`config.mk`:
```
export PLATFORM = ihp-sg13g2
export DESIGN_NAME = issue_pair_buffer
export DESIGN_NICKNAME = d
export VERILOG_FILES = /design/src/rtl/issue_pair_buffer.sv
export SDC_FILE = /design/constraint.sdc
export NUM_CORES = 1
export LEC_CHECK = 0
export BUFFER_PORTS_ARGS = -buffer_cell sg13g2_buf_2
export CAP_MARGIN = 20
export CORE_AREA = 18 18 352 355
export DETAILED_ROUTE_END_ITERATION = 8
export DIE_AREA = 0 0 370 373
export PLACE_DENSITY = 0.55
export RECOVER_POWER = 50
export SLEW_MARGIN = 20
export SYNTH_ARGS = -nofsm -noshare
export SYNTH_HDL_FRONTEND = slang
export SYNTH_SLANG_ARGS = --single-unit
```
`constraint.sdc`:
```
create_clock -name clk -period 2.2 [get_ports clk]
set_input_delay 0.22 -clock clk [delete_from_list [all_inputs] [get_ports clk]]
set_output_delay 0.22 -clock clk [all_outputs]
set_load 0.1 [all_outputs]
```
`src/rtl/issue_pair_buffer.sv`:
```
// issue_pair_buffer
//   Instruction buffer between Fetch and Decode for a dual-issue pipeline.
//   Fetch pushes aligned pairs into a circular store. The two oldest entries
//   are offered as the candidate pair. One or both of them issue into the
//   Decode registers, depending on Split and StallD.
//
// Ports
//   clk, rst_n                    clock, asynchronous active-low reset
//   FetchValid, InstrF0/F1, PCF   fetched pair (F0 older, F1 at PCF+4)
//   FetchReady                    room for a pair (registered occupancy only)
//   CandValidA/B, CandInstrA/B    head / head+1 entries (combinational)
//   Split, StallD, FlushD         issue control from the hazard checker / Decode
//   ValidDA/DB, InstrDA/DB, PCDA/DB  registered Decode slots
module issue_pair_buffer #(
    parameter int DEPTH = 4,
    parameter int WIDTH = 32
) (
    input  logic             clk,
    input  logic             rst_n,
    input  logic             FetchValid,
    input  logic [WIDTH-1:0] InstrF0,
    input  logic [WIDTH-1:0] InstrF1,
    input  logic [WIDTH-1:0] PCF,
    output logic             FetchReady,
    output logic             CandValidA,
    output logic             CandValidB,
    output logic [WIDTH-1:0] CandInstrA,
    output logic [WIDTH-1:0] CandInstrB,
    input  logic             Split,
    input  logic             StallD,
    input  logic             FlushD,
    output logic             ValidDA,
    output logic             ValidDB,
    output logic [WIDTH-1:0] InstrDA,
    output logic [WIDTH-1:0] InstrDB,
    output logic [WIDTH-1:0] PCDA,
    output logic [WIDTH-1:0] PCDB
);
    localparam int PW = $clog2(DEPTH);
    localparam logic [PW:0] READY_LIM = (PW+1)'(DEPTH - 2);

    logic [WIDTH-1:0] instr_q [DEPTH];
    logic [WIDTH-1:0] pc_q    [DEPTH];

    logic [PW-1:0] rd_ptr_q, rd_ptr_d, wr_ptr_q, wr_ptr_d;
    logic [PW-1:0] rd_ptr_p1, wr_ptr_p1;
    logic [PW:0]   count_q, count_d;
    logic          push;
    logic [1:0]    npop;

    logic             valid_da_q, valid_da_d, valid_db_q, valid_db_d;
    logic [WIDTH-1:0] instr_da_q, instr_da_d, instr_db_q, instr_db_d;
    logic [WIDTH-1:0] pc_da_q, pc_da_d, pc_db_q, pc_db_d;

    assign rd_ptr_p1 = rd_ptr_q + PW'(1);
    assign wr_ptr_p1 = wr_ptr_q + PW'(1);

    // Ready looks only at the registered count, so it has no path from
    // Split/StallD and never relies on a same-cycle pop.
    assign FetchReady = (count_q <= READY_LIM);
    assign push       = FetchValid & FetchReady & ~FlushD;

    assign CandValidA = (count_q >= (PW+1)'(1));
    assign CandValidB = (count_q >= (PW+1)'(2));
    assign CandInstrA = instr_q[rd_ptr_q];
    assign CandInstrB = instr_q[rd_ptr_p1];

    always_comb begin
        npop = 2'd0;
        if (!StallD && !FlushD && count_q != '0) begin
            npop = (count_q == (PW+1)'(1) || Split) ? 2'd1 : 2'd2;
        end

        wr_ptr_d = push ? wr_ptr_q + PW'(2) : wr_ptr_q;
        // Flush empties the buffer by collapsing rd onto wr (push is off).
        rd_ptr_d = FlushD ? wr_ptr_q : rd_ptr_q + PW'(npop);
        count_d  = FlushD ? '0
                 : count_q + (push ? (PW+1)'(2) : '0) - (PW+1)'(npop);
    end

    always_comb begin
        valid_da_d = valid_da_q;
        valid_db_d = valid_db_q;
        instr_da_d = instr_da_q;
        instr_db_d = instr_db_q;
        pc_da_d    = pc_da_q;
        pc_db_d    = pc_db_q;
        if (FlushD) begin
            valid_da_d = 1'b0;
            valid_db_d = 1'b0;
        end else if (!StallD) begin
            valid_da_d = (npop != 2'd0);
            valid_db_d = (npop == 2'd2);
            instr_da_d = instr_q[rd_ptr_q];
            instr_db_d = instr_q[rd_ptr_p1];
            pc_da_d    = pc_q[rd_ptr_q];
            pc_db_d    = pc_q[rd_ptr_p1];
        end
    end

    // Entry payload needs no reset: occupancy alone decides what is live.
    always_ff @(posedge clk) begin
        if (push) begin
            instr_q[wr_ptr_q]  <= InstrF0;
            pc_q[wr_ptr_q]     <= PCF;
            instr_q[wr_ptr_p1] <= InstrF1;
            pc_q[wr_ptr_p1]    <= PCF + WIDTH'(4);
        end
    end

    always_ff @(posedge clk or negedge rst_n) begin
        if (!rst_n) begin
            rd_ptr_q   <= '0;
            wr_ptr_q   <= '0;
            count_q    <= '0;
            valid_da_q <= 1'b0;
            valid_db_q <= 1'b0;
            instr_da_q <= '0;
            instr_db_q <= '0;
            pc_da_q    <= '0;
            pc_db_q    <= '0;
        end else begin
            rd_ptr_q   <= rd_ptr_d;
            wr_ptr_q   <= wr_ptr_d;
            count_q    <= count_d;
            valid_da_q <= valid_da_d;
            valid_db_q <= valid_db_d;
            instr_da_q <= instr_da_d;
            instr_db_q <= instr_db_d;
            pc_da_q    <= pc_da_d;
            pc_db_q    <= pc_db_d;
        end
    end

    assign ValidDA = valid_da_q;
    assign ValidDB = valid_db_q;
    assign InstrDA = instr_da_q;
    assign InstrDB = instr_db_q;
    assign PCDA    = pc_da_q;
    assign PCDB    = pc_db_q;
endmodule

```
==> results of run 1 <==
-- cells by family (layout without fill, tap and decap cells) --
logic type / after synthesis / count (layout)
AO/OA/AOI/OAI: 82 / 82
XOR/XNOR: 33 / 33
other: 1 / 252
buffers and inverters: 125 / 534
flip-flops: 388 / 388
multiplexers: 444 / 444
AND/OR/NAND/NOR: 147 / 147
-- path summary, 6_finish.rpt --
kind                                       end  slack, ps  cells past startpoint
max in group asynchronous          InstrDA[30]       1000                      4
worst min-delay path             instr_q[0][2]        130                      2
worst max-delay path            CandInstrA[13]        220                      4
min in group asynchronous              PCDA[1]        460                      1
worst max register to register         PCDA[4]        320                      5
worst min register to register      pc_q[3][9]        290                      2
-- sequential cells by signal, indices dropped and copies added, names as in the netlist, 2 cells and up --
register,flops
count_q,3
InstrDB,32
instr_q,128
InstrDA,32
pc_q,124
rd_ptr_q,2
PCDB,32
PCDA,32
-- power by group --
part	switching, uW	internal [uW]
registers	1510	14300
clock network	2210	4290
logic	10200	5130
total	13900	23700
-- critical path, cell delays in order (launching register included) --
cell and delay (ps):
dfrbpq_1 390, buf_1 340, buf_4 240, mux4_1 280
buf_2 210
-- area by class of cell --
cell class	count	area (um^2)	area share [%]
timing repair buffer	465	4160	10.1
multi-input combinational	706	13000	31.7
clock buffer	65	2950	7.20
sequential	388	19000	46.4
tie	252	1830	4.46
inverter	3	16.3	0.0399
clock inverter	1	10.9	0.0266
-- per-layer routing --
layer	global-route usage [%]	wire, um	up-vias	share of wire, %
Metal1	-	-	6016	-
Metal4	0	337	0	0.48
Metal2	14.5	34400	5304	49
Metal3	12.0	35600	46	51
Metal5	0	0	-	0
-- cells in the final DEF (no fill, tap or decap), drive strengths merged --
cell type	count
buf	530
dfrbpq	388
mux2	320
tiehi	252
mux4	124
nand2	46
nor2	45
a21oi	41
o21ai	37
xor2	25
nand3	16
nand4	9
xnor2	8
nand2b	5
nor2b	5
nor3	5
and2	4
and3	4
inv	4
or2	3
nor4	3
a22oi	2
and4	2
a21o	1
a221oi	1
-- through the flow --
step	std cells	utilization, %	setup WS [ps]	hold WS (ps)
3_3_place_gp	1814	34.5	295	281
6_report	1880	36.9	220	129
5_1_grt	1880	36.9	50.7	61.0
3_5_place_dp	1814	34.5	270	290
4_1_cts	1880	37.2	132	61.2
2_1_floorplan	1471	-	418	272
==> flow_metrics.py, run 1 <==
metrics = {
    "synth": {
        "synthMostInstantiatedCell": "dfrbpq_1",
        "ys_ff_latch": 388,
        "ys_seq_area_share_pct": 57.2,
        "synthCells": 1220,
        "synth_xor_area_share_pct": 1.44,
        "avgSynthCellArea_um2": 27.2,
        "synth_simple_gate_area_share_pct": 3.72,
        "synth_cell_type_count": 31,
        "synth-compound-area-share_pct": 2.28,
        "synth.area.mux_share_pct": 31.7,
        "ys.warnings.count": 1,
        "synthFlopType": "dfrbpq_1",
        "synthTopCellsByArea": "dfrbpq_1 (57%), mux2_1 (17%), mux4_1 (14%)",
        "syn-cell-area_mm2": 0.0332,
        "synth_top_area_share_pct": 57.2,
        "synth_comb_area_leader": "multiplexers",
        "yosysTopAreaCell": "dfrbpq_1",
        "synth_common_cells": "dfrbpq_1 (388), mux2_1 (318), mux4_1 (124), buf_2 (54), buf_1 (53)",
    },
    "route": {
        "remaining_drc_errors": 0,
        "vias": 11400,
        "dr.first_iter.drc_count": 328,
        "drtAntennaViolNets": 0,
        "via_per_inst": 6.05,
        "routedWlPerCell_um": 37.4,
        "dr.pass1.iters": 4,
        "routed_wl_um": 70400,
    },
    "pwr": {
        "vdd_drop_max_uv": 10700,
        "p_total_uw": 37600,
        "power_density_mw_per_mm2": 918,
        "p_leak_uw": 4.67,
    },
    "worst_setup_path": {
        "worstPathMaxFanout": 8,
        "cp-end-kind": "output pin",
        "crit_path_start_kind": "flip-flop",
        "crit_arrival_ps": 1760,
        "crit_path_start": "rd_ptr_q[0]",
        "path_class": "flip-flop to output pin",
        "cp.required_ps": 1980,
        "r2r-start": "rd_ptr_q[0]",
    },
    "global_routing": {
        "grt_pass1_vias": 12800,
        "grt_overflow": 0,
        "grt_use_total_pct": 6.58,
        "antenna_found_initial": 0,
        "grt_pass1_wl_um": 103000,
        "grt_max_degree": 9,
    },
    "sta": {
        "finalWorstPathRequiredPeriod_ps": 1980,
        "finClkSkew_ps": 6.91,
        "relSlewSlack_pct": 79.2,
        "fmax_ghz": 0.505,
        "grt_setup_unrepaired": "no",
        "worstMarginPinSlew_ps": 523,
        "hold_viol": 0,
        "finalSetupTns_ps": 0,
        "drv_fanout": 0,
        "setup_viol": 0,
        "finalMaxSlewViolations": 0,
        "finalCritPeriodShare_pct": 90.0,
    },
    "min_path": {
        "hp-class": "input port to flip-flop",
        "min_from": "InstrF0[2]",
    },
    "clock_tree": {
        "cts_tree": "built",
        "cts_setup_buffers": 0,
        "clk_latency_ps": 290,
        "htreeDepth": 3,
        "ctsResizeCount": 0,
        "clock-sinks": 388,
        "cts-root-buf": "buf_16",
        "holdBufCountCts": 0,
        "cts.clk_slew.worst_paths_ps": 20,
        "numCtsBuffers": 58,
        "cts_buffer_depth": 3,
    },
    "place": {
        "gp_congestion": 0.518,
        "place_area_mm2": 0.0383,
        "io_buffers": 298,
        "dp_hpwl_um": 55400,
    },
    "layout": {
        "antenna_cells": 0,
        "num-fill-cells": 6749,
        "final_cell_area_mm2": 0.0410,
        "drive_above_1_share_pct": 13.6,
        "areaGrowthSynthToFinish_pct": 23.3,
        "nets": 1976,
    },
    "floorplan": {
        "core_area_mm2": 0.111,
        "taps": 0,
        "initial_core_util_pct": 29.9,
        "fp.dieW_um": 370,
        "ios": 299,
        "dieArea_mm2": 0.138,
        "fp.dieH_um": 373,
        "num_rows": 88,
    },
    "run": {
        "drv_cap": 0,
    },
    "status": {
        "status": "finished, final reports clean",
    },
}
Power figures use the tool's default switching activity.
==> run 2: changes to the inputs <==
Settings changed: CORE_AREA 18 18 352 355 to 18 18 255 258, DIE_AREA 0 0 370 373 to 0 0 273 276, PLACE_DENSITY 0.55 to 0.92, TNS_END_PERCENT from default to 10.
==> flow_metrics.py, run 2 (same netlist as run 1, synthesis figures left out) <==
metrics = {
    "sta": {
        "hold_viol": 0,
        "setup_viol": 0,
        "finalWorstPathRequiredPeriod_ps": 2010,
        "setup_slack_ps": 193,
        "grt_setup_unrepaired": "no",
        "worstMarginPinSlew_ps": 504,
        "drv_fanout": 0,
        "finalCritPeriodShare_pct": 91.2,
        "hold_slack_ps": 80.0,
        "relSlewSlack_pct": 79.9,
        "finalMaxSlewViolations": 0,
        "fmax_ghz": 0.498,
        "finClkSkew_ps": 10.8,
        "finalSetupTns_ps": 0,
    },
    "layout": {
        "drive_above_1_share_pct": 13.2,
        "antenna_cells": 0,
        "final_common_cell": "dfrbpq_1",
        "regMostFlops": "instr_q",
        "final_cell_mix": "dfrbpq_1 (388), mux2_1 (318), buf_1 (284)",
        "reg_top3": "instr_q: 128 flops, pc_q: 124 flops",
        "regArea_mm2": 0.0190,
        "nets": 1972,
        "multi_input_area_mm2": 0.0130,
        "largest_reg_flops": 128,
        "num-fill-cells": 2143,
        "areaGrowthSynthToFinish_pct": 23.0,
        "final_cell_area_mm2": 0.0409,
    },
    "clock_tree": {
        "htreeDepth": 3,
        "numCtsBuffers": 58,
        "holdBufCountCts": 0,
        "cts.clk_slew.worst_paths_ps": 30,
        "cts-root-buf": "buf_8",
        "ctsResizeCount": 0,
        "clock-sinks": 388,
        "cts_tree": "built",
        "cts_setup_buffers": 0,
        "clk_latency_ps": 340,
        "cts_buffer_depth": 3,
    },
    "worst_setup_path": {
        "slowest_delay_ps": 300,
        "crit_path_start_kind": "flip-flop",
        "critPathTopFamily": "buffers and inverters",
        "path_class": "flip-flop to output pin",
        "cp.required_ps": 1980,
        "slowest_stage": "dfrbpq_1",
        "worst-path-buf-inv": 4,
        "cp_cell_sequence": "buf_8 -> buf_1 -> buf_1 -> mux4_1 -> buf_2",
        "crit_arrival_ps": 1790,
        "worstPathMaxFanout": 8,
        "cp-end-kind": "output pin",
        "cp_common_cell": "buf_1",
    },
    "pwr": {
        "p_int_uw": 23600,
        "switching_share_pct": 37.6,
        "power_density_mw_per_mm2": 925,
        "p_leak_uw": 1.32,
        "p_clk_share_pct": 16.1,
        "share_seq_of_total_power_pct": 42.3,
        "vdd_drop_max_uv": 10700,
        "power.net_switching_uw": 14200,
        "power_frac_comb_pct": 41.6,
    },
    "route": {
        "wl_metal4_um": 1840,
        "routedWlPerCell_um": 37.1,
        "remaining_drc_errors": 0,
        "dr.pass1.iters": 5,
        "routed_wl_um": 69700,
        "dr.first_iter.drc_count": 728,
        "vias": 12200,
        "drt-metal2-wl_um": 38600,
        "metal3WireLength_um": 29200,
        "via_per_inst": 6.49,
        "drtAntennaViolNets": 0,
    },
    "place": {
        "io_buffers": 298,
        "place_area_mm2": 0.0385,
        "gp_congestion": 0.507,
        "dp_slack_ps": 489,
        "dp_hpwl_um": 52200,
    },
    "floorplan": {
        "initial_core_util_pct": 59.0,
        "fp.dieH_um": 276,
        "num_rows": 63,
        "dieArea_mm2": 0.0753,
        "taps": 0,
        "core_area_mm2": 0.0564,
        "fp.dieW_um": 273,
        "ios": 299,
    },
    "global_routing": {
        "grt_pass1_wl_um": 104000,
        "antenna_found_initial": 0,
        "grt_max_degree": 9,
        "grt_use_total_pct": 11.8,
        "grt_pass1_vias": 12900,
        "grt_overflow": 0,
    },
    "run": {
        "drv_cap": 0,
    },
    "status": {
        "status": "finished, final reports clean",
    },
    "min_path": {
        "hp-class": "input port to flip-flop",
    },
}
[run 2: cell count changes in the layout (fill, tap and decap cells not counted)]
cell    previous run  this run
buf_16            76        72
buf_2            167       159
buf_1            280       284
buf_8              1        10
buf_4              6         1
[run 2: metal layers]
metal,vias up,part of all wire (%),GRT usage (%)
Metal1,5996,-,-
Metal2,5918,55,30.4
Metal3,267,42,17.4
Metal4,0,2.6,0.464
Metal5,-,0,0
[run 2: power by group through the flow]
stage | Clock (uW) | Combinational, uW | Sequential (uW)
3_3_place_gp | 0 | 15600 | 15700
6_report | 6090 | 15700 | 16000
5_1_grt | 6350 | 16300 | 16300
2_1_floorplan | 0 | 8290 | 19300
3_5_place_dp | 0 | 15800 | 16000
4_1_cts | 6100 | 16000 | 16000
[run 2: layout make-up]
class	count	share of cell area, %
Multi-Input combinational cell	706	31.8
Inverter	3	0.0399
Timing Repair Buffer	461	10.4
Sequential cell	388	46.5
Tie cell	252	4.47
Clock inverter	1	0.0266
Clock buffer	65	6.73
[run 2: per-stage QoR]
| stage | utilization [%] | total power (uW) | cells |
|---|---|---|---|
| 2_1_floorplan | - | 27600 | 1471 |
| 3_3_place_gp | 68.2 | 31300 | 1809 |
| 3_5_place_dp | 68.2 | 31800 | 1810 |
| 4_1_cts | 73.1 | 38100 | 1876 |
| 5_1_grt | 72.6 | 38900 | 1876 |
| 6_report | 72.6 | 37800 | 1876 |
[run 2: worst paths after layout]
| kind | from | to | slack (ps) | cells after the start |
|---|---|---|---|---|
| worst max-delay path | rd_ptr_q[1] | CandInstrB[12] | 190 | 5 |
| worst min register to register | pc_q[3][8] | pc_q[3][8] | 300 | 2 |
| worst max register to register | count_q[0] | pc_q[1][10] | 440 | 9 |
| min in group asynchronous | rst_n | PCDB[4] | 510 | 2 |
| worst min-delay path | InstrF0[17] | instr_q[2][17] | 80 | 2 |
| max in group asynchronous | rst_n | PCDB[15] | 1130 | 4 |
==> run 3: changes to the inputs <==
Settings changed: CORE_AREA 18 18 255 258 to 20 20 257 260, DIE_AREA 0 0 273 276 to 0 0 277 280.
==> flow_metrics.py, run 3 (same netlist as run 1, synthesis figures left out) <==
metrics = {
    "global_routing": {
        "grt_pass1_wl_um": 99800,
        "grt_max_degree": 9,
        "grt_use_total_pct": 11.0,
        "grt_overflow": 0,
        "grt_pass1_vias": 12700,
        "antenna_found_initial": 0,
    },
    "layout": {
        "final_cell_mix": "dfrbpq_1 (388), mux2_1 (318), buf_1 (283)",
        "final_common_cell": "dfrbpq_1",
        "reg_top3": "instr_q: 128 flops, pc_q: 124 flops",
        "antenna_cells": 0,
        "drive_above_1_share_pct": 13.4,
        "areaGrowthSynthToFinish_pct": 22.7,
        "regArea_mm2": 0.0190,
        "multi_input_area_mm2": 0.0130,
        "regMostFlops": "instr_q",
        "largest_reg_flops": 128,
        "num-fill-cells": 2119,
        "post-route-util_pct": 73.6,
        "nets": 1975,
    },
    "min_path": {
        "holdPathStages": 2,
        "min_from": "FlushD",
        "hp-class": "input port to flip-flop",
        "holdPathEnd": "ValidDB",
    },
    "floorplan": {
        "dieArea_mm2": 0.0776,
        "ios": 299,
        "initial_core_util_pct": 59.9,
        "fp.dieH_um": 280,
        "fp.dieW_um": 277,
        "core_area_mm2": 0.0555,
        "num_rows": 62,
        "taps": 0,
    },
    "worst_setup_path": {
        "worst-path-buf-inv": 3,
        "slowest_delay_ps": 350,
        "worstPathMaxFanout": 8,
        "r2r-end": "PCDB[8]",
        "reg2reg_setup_slack_ps": 560,
        "r2r-start": "rd_ptr_q[0]",
        "cp_cell_sequence": "buf_2 -> buf_1 -> mux4_1 -> buf_2",
        "cp_common_cell": "buf_2",
        "worst-r2r-cell-count": 5,
        "slowest_stage": "mux4_1",
        "cp.required_ps": 1980,
        "crit_path_start_kind": "flip-flop",
        "path_class": "flip-flop to output pin",
        "crit_arrival_ps": 1700,
        "cp-end-kind": "output pin",
        "critPathTopFamily": "buffers and inverters",
    },
    "place": {
        "io_buffers": 298,
        "dp_slack_ps": 348,
        "gp_congestion": 0.579,
        "dp_hpwl_um": 51600,
    },
    "pwr": {
        "vdd_drop_max_uv": 12500,
        "p_clk_share_pct": 16.1,
        "p_int_uw": 23400,
        "switching_share_pct": 37.3,
        "power_frac_comb_pct": 41.3,
        "p_leak_uw": 1.27,
        "power_density_mw_per_mm2": 917,
        "share_seq_of_total_power_pct": 42.5,
        "power.net_switching_uw": 14000,
    },
    "sta": {
        "worstMarginPinSlew_ps": 628,
        "grt_setup_unrepaired": "no",
        "finalCritPeriodShare_pct": 87.2,
        "finalWorstPathRequiredPeriod_ps": 1920,
        "setup_viol": 0,
        "finClkSkew_ps": 10.5,
        "fmax_ghz": 0.521,
        "drv_fanout": 0,
        "hold_viol": 0,
        "relSlewSlack_pct": 74.9,
        "finalSetupTns_ps": 0,
        "finalMaxSlewViolations": 0,
        "setup_slack_ps": 281,
    },
    "clock_tree": {
        "clk_latency_ps": 330,
        "cts_tree": "built",
        "numCtsBuffers": 58,
        "cts_setup_buffers": 0,
        "holdBufCountCts": 0,
        "cts.clk_slew.worst_paths_ps": 30,
        "ctsResizeCount": 0,
        "cts_buffer_depth": 3,
        "cts-root-buf": "buf_8",
        "htreeDepth": 3,
        "clock-sinks": 388,
    },
    "route": {
        "via_per_inst": 6.23,
        "dr.pass1.iters": 4,
        "remaining_drc_errors": 0,
        "dr.first_iter.drc_count": 473,
        "top_layer": "Metal4",
        "routedWlPerCell_um": 35.6,
        "drtAntennaViolNets": 0,
        "vias": 11700,
        "drt-metal2-wl_um": 36900,
        "metal3WireLength_um": 29200,
        "wl_metal4_um": 860,
        "routed_wl_um": 67000,
    },
    "run": {
        "drv_cap": 0,
    },
    "status": {
        "status": "finished, final reports clean",
    },
}
[run 3: changes by cell type in the layout (fill, tap and decap cells not counted)]
cell,previous run,this run
buf_2,159,165
buf_16,72,68
buf_1,284,283
buf_4,1,2
buf_8,10,11
[run 3: metrics by stage]
step                total power [uW]  std cells  instance area, um^2  hold WS (ps)
floorplan                      27600       1471                35100           272
global placement               31200       1813                38400           281
detailed placement             31600       1813                38400           290
CTS                            37800       1879                41100          12.0
global route                   38500       1879                40800          7.53
finish                         37400       1879                40800          38.3
[run 3: layer usage]
metal	GRT usage, %	up-vias
Metal1	-	5997
Metal4	0	0
Metal5	0	-
Metal2	28.3	5580
Metal3	17.1	135
[run 3: worst max-delay path by stage]
stage	startpoint	end	slack, ps	cells past startpoint
finish	rd_ptr_q[0]	CandInstrA[13]	280	4
global route	rd_ptr_q[1]	CandInstrB[11]	160	5
CTS	rd_ptr_q[1]	CandInstrB[2]	260	4
detailed placement	FetchValid	instr_q[2][22]	350	6
global placement	FetchValid	instr_q[2][24]	380	6
floorplan	count_q[1]	instr_q[0][23]	420	8
[run 3: final cells by class]
type                    instances  share of cell area, %
inverters                       3                 0.0400
multi-input cells             706                   31.9
clock inverters                 1                 0.0267
repair buffers                464                   10.2
flip-flops and latches        388                   46.6
tie cells                     252                   4.48
clock buffers                  65                   6.75
[run 3: power groups by stage]
stage / clock (uW) / sequential, uW / combinational (uW)
finish: 6040 / 15900 / 15500
global route: 6300 / 16200 / 16000
CTS: 6050 / 15900 / 15800
detailed placement: 0 / 16000 / 15700
global placement: 0 / 15700 / 15400
floorplan: 0 / 19300 / 8290
